===== src/rtl/tmboc_acq_corr.sv =====
// Coherent I/Q correlator against the local TMBOC replica.
// Accumulates over ncoh code periods and dumps saturated sums plus a magnitude estimate.
//
// state    | meaning
// IDLE     | disarmed, waiting for rx_start
// WAIT_SOP | armed, waiting for the first sample of a code period
// ACC      | accumulating products until the last period's eop
// DUMP     | one cycle: register sums, magnitude and ovf to the outputs
module tmboc_acq_corr #(
    parameter int IN_WIDTH   = 4,
    parameter int ACC_WIDTH  = 24,
    parameter int NCOH_WIDTH = 4
) (
    input  logic                  rx_clk,
    input  logic                  rx_rst_n,
    input  logic                  rx_start,
    input  logic [IN_WIDTH-1:0]   rx_i,
    input  logic [IN_WIDTH-1:0]   rx_q,
    input  logic                  rx_loc_tmboc,
    input  logic                  rx_prn_sop,
    input  logic                  rx_prn_eop,
    input  logic [NCOH_WIDTH-1:0] rx_ncoh,
    output logic [ACC_WIDTH-1:0]  tx_corr_i,
    output logic [ACC_WIDTH-1:0]  tx_corr_q,
    output logic [ACC_WIDTH-1:0]  tx_corr_mag,
    output logic                  tx_corr_valid,
    output logic                  tx_corr_ovf,
    output logic                  tx_busy
);

    typedef enum logic [1:0] {S_IDLE, S_WAIT_SOP, S_ACC, S_DUMP} state_t;

    localparam logic signed [ACC_WIDTH:0] SAT_POS = {2'b00, {(ACC_WIDTH-1){1'b1}}};
    localparam logic signed [ACC_WIDTH:0] SAT_NEG = -SAT_POS;

    state_t                 state, state_nxt;
    logic [ACC_WIDTH-1:0]   acc_i, acc_q;
    logic                   acc_ovf;
    logic [NCOH_WIDTH-1:0]  period_cnt, ncoh_eff, ncoh_in;
    logic                   acc_load, acc_add, cnt_inc, dump, last_period;
    logic [ACC_WIDTH-1:0]   ext_i, ext_q, prod_i, prod_q;
    logic [ACC_WIDTH:0]     sum_i, sum_q;
    logic [ACC_WIDTH-1:0]   abs_i, abs_q, mag_big, mag_small, mag;

    // Result MSB flags a clip; the sum is clamped symmetrically so |x| fits in ACC_WIDTH-1 bits.
    function automatic logic [ACC_WIDTH:0] sat_add(input logic [ACC_WIDTH-1:0] a,
                                                   input logic [ACC_WIDTH-1:0] b);
        logic signed [ACC_WIDTH:0] s;
        s = $signed({a[ACC_WIDTH-1], a}) + $signed({b[ACC_WIDTH-1], b});
        if (s > SAT_POS)
            return {1'b1, SAT_POS[ACC_WIDTH-1:0]};
        else if (s < SAT_NEG)
            return {1'b1, SAT_NEG[ACC_WIDTH-1:0]};
        else
            return {1'b0, s[ACC_WIDTH-1:0]};
    endfunction

    assign ext_i  = {{(ACC_WIDTH-IN_WIDTH){rx_i[IN_WIDTH-1]}}, rx_i};
    assign ext_q  = {{(ACC_WIDTH-IN_WIDTH){rx_q[IN_WIDTH-1]}}, rx_q};
    assign prod_i = rx_loc_tmboc ? -ext_i : ext_i;
    assign prod_q = rx_loc_tmboc ? -ext_q : ext_q;
    assign sum_i  = sat_add(acc_i, prod_i);
    assign sum_q  = sat_add(acc_q, prod_q);

    assign ncoh_in     = (rx_ncoh == '0) ? NCOH_WIDTH'(1) : rx_ncoh;
    assign last_period = (period_cnt + NCOH_WIDTH'(1)) == ncoh_eff;

    assign abs_i     = acc_i[ACC_WIDTH-1] ? -acc_i : acc_i;
    assign abs_q     = acc_q[ACC_WIDTH-1] ? -acc_q : acc_q;
    assign mag_big   = (abs_i >= abs_q) ? abs_i : abs_q;
    assign mag_small = (abs_i >= abs_q) ? abs_q : abs_i;
    assign mag       = mag_big + (mag_small >> 1);

    assign tx_busy = (state != S_IDLE);

    always_ff @(posedge rx_clk or negedge rx_rst_n) begin
        if (!rx_rst_n)
            state <= S_IDLE;
        else
            state <= state_nxt;
    end

    always_comb begin
        state_nxt = state;
        acc_load  = 1'b0;
        acc_add   = 1'b0;
        cnt_inc   = 1'b0;
        dump      = 1'b0;
        case (state)
            S_IDLE: begin
                if (rx_start)
                    state_nxt = S_WAIT_SOP;
            end
            S_WAIT_SOP: begin
                if (rx_prn_sop) begin
                    acc_load  = 1'b1;
                    state_nxt = (rx_prn_eop && ncoh_in == NCOH_WIDTH'(1)) ? S_DUMP : S_ACC;
                end
            end
            S_ACC: begin
                acc_add = 1'b1;
                if (rx_prn_eop) begin
                    if (last_period)
                        state_nxt = S_DUMP;
                    else
                        cnt_inc = 1'b1;
                end
            end
            S_DUMP: begin
                dump      = 1'b1;
                state_nxt = rx_start ? S_WAIT_SOP : S_IDLE;
            end
            default: state_nxt = S_IDLE;
        endcase
    end

    always_ff @(posedge rx_clk or negedge rx_rst_n) begin
        if (!rx_rst_n) begin
            acc_i      <= '0;
            acc_q      <= '0;
            acc_ovf    <= 1'b0;
            period_cnt <= '0;
            ncoh_eff   <= NCOH_WIDTH'(1);
        end else if (acc_load) begin
            acc_i      <= prod_i;
            acc_q      <= prod_q;
            acc_ovf    <= 1'b0;
            ncoh_eff   <= ncoh_in;
            // A sop coinciding with eop has already completed one period.
            period_cnt <= rx_prn_eop ? NCOH_WIDTH'(1) : '0;
        end else if (acc_add) begin
            acc_i   <= sum_i[ACC_WIDTH-1:0];
            acc_q   <= sum_q[ACC_WIDTH-1:0];
            acc_ovf <= acc_ovf | sum_i[ACC_WIDTH] | sum_q[ACC_WIDTH];
            if (cnt_inc)
                period_cnt <= period_cnt + NCOH_WIDTH'(1);
        end
    end

    always_ff @(posedge rx_clk or negedge rx_rst_n) begin
        if (!rx_rst_n) begin
            tx_corr_i     <= '0;
            tx_corr_q     <= '0;
            tx_corr_mag   <= '0;
            tx_corr_ovf   <= 1'b0;
            tx_corr_valid <= 1'b0;
        end else begin
            tx_corr_valid <= dump;
            if (dump) begin
                tx_corr_i   <= acc_i;
                tx_corr_q   <= acc_q;
                tx_corr_mag <= mag;
                tx_corr_ovf <= acc_ovf;
            end
        end
    end

endmodule

===== config.mk =====
export PLATFORM = asap7
export DESIGN_NAME = tmboc_acq_corr
export DESIGN_NICKNAME = d
export VERILOG_FILES = /design/src/rtl/tmboc_acq_corr.sv
export SDC_FILE = /design/constraint.sdc
export NUM_CORES = 1
export LEC_CHECK = 0
export BUFFER_PORTS_ARGS = -buffer_cell BUFx2_ASAP7_75t_R
export CORE_ASPECT_RATIO = 1.5
export CORE_UTILIZATION = 45
export CORNER = BC
export CTS_CLUSTER_DIAMETER = 20
export DETAILED_ROUTE_END_ITERATION = 10
export GPL_TIMING_DRIVEN = 0
export PLACE_DENSITY = 0.68
export SYNTH_ARGS = -nofsm -noshare
export SYNTH_HDL_FRONTEND = slang
export SYNTH_SLANG_ARGS = --single-unit

===== constraint.sdc =====
# times in ps, capacitances in fF
create_clock -name rx_clk -period 505 [get_ports rx_clk]
set_input_delay 25.25 -clock rx_clk [delete_from_list [all_inputs] [get_ports rx_clk]]
set_output_delay 25.25 -clock rx_clk [all_outputs]
set_load 0.5 [all_outputs]

# Word level (Yosys, flattened, before mapping)
# Cells that the tools add are included.
# Widths: inputs -> output; s select.
# classes
multipliers	0
bitwise_logic	2
div	0
eq_ne	9
n_addsub	8
shift	0
mux	35
order_cmp	5
reduce_logical	8
# ops
cell	n
$mux 24	10
$mux 25	4
$neg 24->24	4
$add 24x24->25	2
$gt 25x24->1 const B	2
$lt 25x24->1 const B	2
$add 24x23->24	1
$ge 24x24->1	1
$mux 4	4
$mux 1	12
$mux 2	4
$ne 2x2->1 const B	4
$pmux 2 s4	1
$reduce_bool 2->1	3
$add 4x1->4 const B	1
$eq 2x2->1 const B	2
$eq 4x1->1 const B	1
$eq 4x4->1	1
$logic_not 4->1	1
$reduce_and 4->1	1
$eq 2x1->1 const B	1
$logic_not 2->1	1
$or 1x1->1	2
$reduce_and 2->1	1
$logic_and 1x1->1	1
# totals
mem_bits_ro	0
latch_bits	0
output_inout_bits	75
in_bits	18
word_cells	78
mem_bits_rw	0
ff_bits	133
memories	0

# Depth between registers and ports, before layout
# logic_depth
ltp_word	10
mapped_depth	23
ltp_nobuf	20

# Least setup slack after synthesis
# No wires, ideal clock.
# synth_timing
kind	flip-flop to flip-flop
start	register acc_q[0]
end	register acc_q[10]
setup_time_ps	14.7
required_ps	490.3
t_arrival_ps	559.6
n_path_buf	2
path_stages_with_launch	23
setup_slack_ps	-69.4
synth_period_minus_slack_ps	574.4
path_cell_list	DFFASRHQNx1 BUFx2 INVx1 NAND2x1 FAx1 FAx1 INVx1 MAJx2 AO211x2 AND3x1 AO221x1 OA21x2 AOI221x1 OR4x1 AO21x1 OAI21x1 FAx1 AND2x2 NOR2x1 AND2x2 BUFx2 AO21x1 AO21x1
# synth_via
elab_chain_len	6
elab_cells_between_ends	7
cone_classes	add/sub: 1; order compare: 2; mux: 4
# synth_lines
item	line	rtl
start: declaration	37	logic [ACC_WIDTH-1:0] acc_i, acc_q;
start signal: assignment	126	acc_q <= prod_q;
start signal: assignment	133	acc_q <= sum_q[ACC_WIDTH-1:0];
$add 24x24->25 (*)	49	s = $signed({a[ACC_WIDTH-1], a}) + $signed({b[ACC_WIDTH-1], b});
$lt 25x24->1	52	else if (s < SAT_NEG)
$mux 25	52	
$mux 25 (*)	50	if (s > SAT_POS)
$mux 24 (*)	131	end else if (acc_add) begin
$mux 24 (*)	124	end else if (acc_load) begin
# Every way passes the cells marked *; elsewhere a longest branch is shown, timed or not. The select of a mux whose other input is x is not followed.
# A chain may end at the register's enable or synchronous reset.

# Worst setup path after layout
# layout_timing
start	register acc_i[1]
end	register tx_corr_mag[21]
# layout_via
elab_chain_len	5
elab_cells_between_ends	6
cone_classes	add/sub: 2; order compare: 1; mux: 3
# layout_lines
item	line	rtl
start: declaration	37	
start signal: assignment	125	acc_i <= prod_i;
start signal: assignment	132	acc_i <= sum_i[ACC_WIDTH-1:0];
$neg 24->24	68	assign abs_i = acc_i[ACC_WIDTH-1] ? -acc_i : acc_i;
$mux 24 (*)	68	
$ge 24x24->1	70, 71	
$mux 24 (on tied branches)	70, 71	
$add 24x23->24 (*)	72	assign mag = mag_big + (mag_small >> 1);
end signal: assignment	152	tx_corr_mag <= mag;
end: declaration	25	output logic [ACC_WIDTH-1:0] tx_corr_mag,
# Every way passes the cells marked *; elsewhere a longest branch is shown, timed or not.

==> results.cfg <==
[setup_path]
crit_type = reg2reg
cp-start-kind = register
path_max_fanout = 5
end_kind = register
crit_slowest_cell = DFFASRHQNx1
rrSetupSlack_ps = -30
cp_common_cell = BUFx6f
worstPathCellList = BUFx6f, AND4x1, BUFx6f, BUFx3, AND3x1, AND3x1, XNOR2x2, OA21x2, AND5x2, AND3x4, AOI211x1, BUFx3, BUFx12f, BUFx6f, NAND2x2, AOI21x1, OR4x1, OR5x1, AND3x4, OA21x2, OR5x1, OA211x2
arrival_ps = 588
crit_required_ps = 558
critPathMaxStageDelay_ps = 45

[grt]
grt_use_total_pct = 11.76
overflow = 0
grt_pass1_wl_mm = 8.433
grt_max_degree = 54
grt_pass1_vias = 15680

[worst_hold_path]
hold_class = in2reg

[placement]
place_inst = 2117
dp_hpwl_mm = 4.352
port_buffers = 92
dp_slack_ps = -85.92
routabilityCongestion = 0.5965

[synth]
synth_seq_cells = 133
ys_seq_area_share_pct = 23.51
netlist_area_sq_um = 214.5
avgSynthCellArea_sq_um = 0.1265
synth_top_flop_cell = DFFASRHQNx1
ys_warn_count = 1
netlist_instances = 1695
synth.distinct_cells = 52
synthArstFlopShare_pct = 100.0

[die]
die_h_um = 28.74
placeableCoreArea_sq_um = 470.1
ios = 93
fp.dieArea_sq_um = 569.7
rows = 98
initial_utilization_pct = 45.62
die_x_um = 19.82

[layout]
diodes = 0
nets = 2099
final_util_pct = 54.55
layout.cells.non_filler = 2284
drive_gt1_share_pct = 46.22
synthToLayoutAreaGrowth_pct = 19.57

[detailed_routing]
drt_iter0_drc = 293
ant_nets = 0
totalWireLength_mm = 5.688
drc = 0
dr.pass1.iters = 5
post_drt_wl_per_cell_um = 2.490
vias_per_cell = 7.662
vias = 17500

[timing]
slew_headroom_pct = 60.63
fin_ws_ps = -29.86
skew_ps = 11.47
fmax_mhz = 1870
fin_tns_setup_ps = -388.3
fin_crit_sh_pct = 105.9
finalMaxSlewViolations = 0
hold_viol = 0
rsz0062_at_grt = true
tightest_slew_ps = 126.0
fin_crit_ps = 534.9
setup-violations-final = 35

[cts]
clock_latency_ps = 68
cts_tree = done
clkSlewWorstSetupHoldPaths_ps = 10
cts_sinks = 133
clockBufferDepth = 2
htree_levels = 4
cts-buffers-inserted = 17
cts-root-buf = BUFx8

[job]
drv_cap = 0

[status]
status = finished, violations left
violations = negative setup slack
==> repair_timing <==
action                     CTS  global route
hold endpoints to repair    40             0
setup endpoints to repair   65            52
gates resized for setup     48            39
pin swaps                   42            63
hold buffers                21             0
gates cloned                 0             3
setup buffers               71            41
==> synth_stat cells, types with 4 or more instances <==
| master | count | area (sq um) |
|---|---|---|
| XNOR2x2 | 178 | 28.55 |
| INVx1 | 174 | 7.611 |
| NAND2x1 | 140 | 12.25 |
| DFFASRHQNx1 | 133 | 50.42 |
| AO21x1 | 119 | 10.41 |
| OA21x2 | 111 | 11.33 |
| BUFx2 | 109 | 7.946 |
| AND2x2 | 102 | 8.923 |
| AND3x1 | 63 | 5.511 |
| OR3x1 | 55 | 4.811 |
| NOR2x1 | 52 | 4.549 |
| AND4x1 | 44 | 4.491 |
| AO221x1 | 44 | 6.415 |
| OR2x2 | 35 | 3.062 |
| OA211x2 | 34 | 3.966 |
| OR4x1 | 28 | 2.858 |
| OAI21x1 | 25 | 2.916 |
| AOI21x1 | 21 | 2.449 |
| XOR2x2 | 20 | 3.208 |
| AND5x1 | 19 | 2.216 |
| AO31x2 | 18 | 4.199 |
| OR5x1 | 16 | 1.866 |
| MAJx2 | 15 | 1.968 |
| AO32x1 | 14 | 1.633 |
| AO22x1 | 13 | 1.706 |
| AOI211x1 | 11 | 1.925 |
| AOI22x1 | 10 | 1.458 |
| BUFx3 | 9 | 0.7873 |
| AOI221x1 | 7 | 1.429 |
| NOR3x1 | 7 | 1.123 |
| OA31x2 | 7 | 1.531 |
| BUFx6f | 6 | 0.8748 |
| FAx1 | 6 | 1.225 |
| NAND3x1 | 6 | 0.9623 |
| OA22x2 | 6 | 0.8748 |
| OAI22x1 | 6 | 0.8748 |
| AND5x2 | 5 | 1.458 |
| OA221x2 | 4 | 0.9331 |
==> cells by family after synthesis <==
kind of cell | count (synthesis) | share of synthesized area [%]
flip-flops | 133 | 23.51
buffers and inverters | 301 | 8.260
AO/OA/AOI/OAI | 457 | 25.83
XOR/XNOR | 204 | 15.30
adder cells (fa/ha/maj) | 21 | 1.489
other | 1 | 0.02040
AND/OR/NAND/NOR | 578 | 25.60
==> critical path: cells and delay by family, from the launching register on <==
family	cells	cell delay (ps)
DFF	1	45
AOI/OAI and AO/OA	5	90
xor gates and xnor gates	1	22
and+or+nand+nor	10	254
buffers and inverters	6	98
==> per-layer routing <==
layer / global-route usage (%) / up-vias / wire length (um)
M4: 1.815 / 132 / 444
M3: 27.83 / 1043 / 3196
M6: 0 / 0 / 0
M7: 0 / - / 0
M1: - / 6531 / -
M2: 24.02 / 9794 / 1884
M5: 2.707 / 0 / 162
==> cell type report <==
cell class | instances | area [sq um]
plain buffers | 126 | 11.26
clock buffers | 24 | 6.503
clock inverters | 8 | 0.7290
fillers | 2561 | 213.7
inverters | 174 | 7.771
multi-input cells | 1260 | 148.4
flip-flops and latches | 133 | 50.42
well taps | 196 | 5.715
tie cells | 133 | 5.817
repair buffers | 230 | 19.80
==> cells in the final DEF (no fill, tap or decap), drive strengths merged, types with 11 or more instances in the layout <==
| cell | Yosys | final |
|---|---|---|
| AO21 | 119 | 119 |
| AND2 | 102 | 102 |
| BUF | 127 | 380 |
| AND3 | 65 | 65 |
| MAJ | 15 | 15 |
| AO22 | 13 | 13 |
| OAI21 | 25 | 25 |
| NAND2 | 142 | 142 |
| OR5 | 16 | 16 |
| OR4 | 28 | 28 |
| TIEHI | 1 | 133 |
| INV | 174 | 182 |
| DFFASRHQN | 133 | 133 |
| OA211 | 34 | 34 |
| AND5 | 24 | 24 |
| AOI21 | 21 | 21 |
| OR3 | 56 | 56 |
| AO32 | 14 | 14 |
| OA21 | 111 | 111 |
| XOR2 | 23 | 23 |
| AND4 | 45 | 45 |
| AO221 | 44 | 44 |
| NOR2 | 52 | 52 |
| XNOR2 | 181 | 181 |
| OR2 | 35 | 35 |
| AO31 | 18 | 18 |
| AOI211 | 11 | 11 |
==> metrics by stage <==
stage,hold slack [ps],area (sq um)
CTS,3.079,250.9
global placement,39.61,233.5
global route,1.646,256.4
floorplan,-0.5417,221.0
detailed placement,39.53,234.1
finish,0.8617,256.4
==> path summary, 6_finish.rpt <==
path / endpoint / start / cells after the start
max: tx_corr_mag[21]$_DFFE_PN0P_ / acc_i[1]$_DFFE_PN0P_ / 22
min: acc_i[0]$_DFFE_PN0P_ / rx_i[0] / 4
max reg2reg: tx_corr_mag[21]$_DFFE_PN0P_ / acc_i[1]$_DFFE_PN0P_ / 22
min reg2reg: tx_corr_mag[0]$_DFFE_PN0P_ / tx_corr_mag[0]$_DFFE_PN0P_ / 1
max in group asynchronous: tx_corr_q[7]$_DFFE_PN0P_ / rx_rst_n / 5
min in group asynchronous: period_cnt[2]$_DFFE_PN0P_ / rx_rst_n / 5
==> flip-flops by register name, indices dropped and copies added, names as in the netlist <==
register and cells:
period_cnt 4, acc_ovf 1, acc_i 24, acc_q 24
ncoh_eff 4, tx_corr_i 24, tx_corr_mag 24, tx_corr_q 24
tx_corr_ovf 1, tx_corr_valid 1, state 2
Power is left out: the tool's default activity adds up to more than one toggle a clock period on the data nets, which glitch-free logic cannot reach.
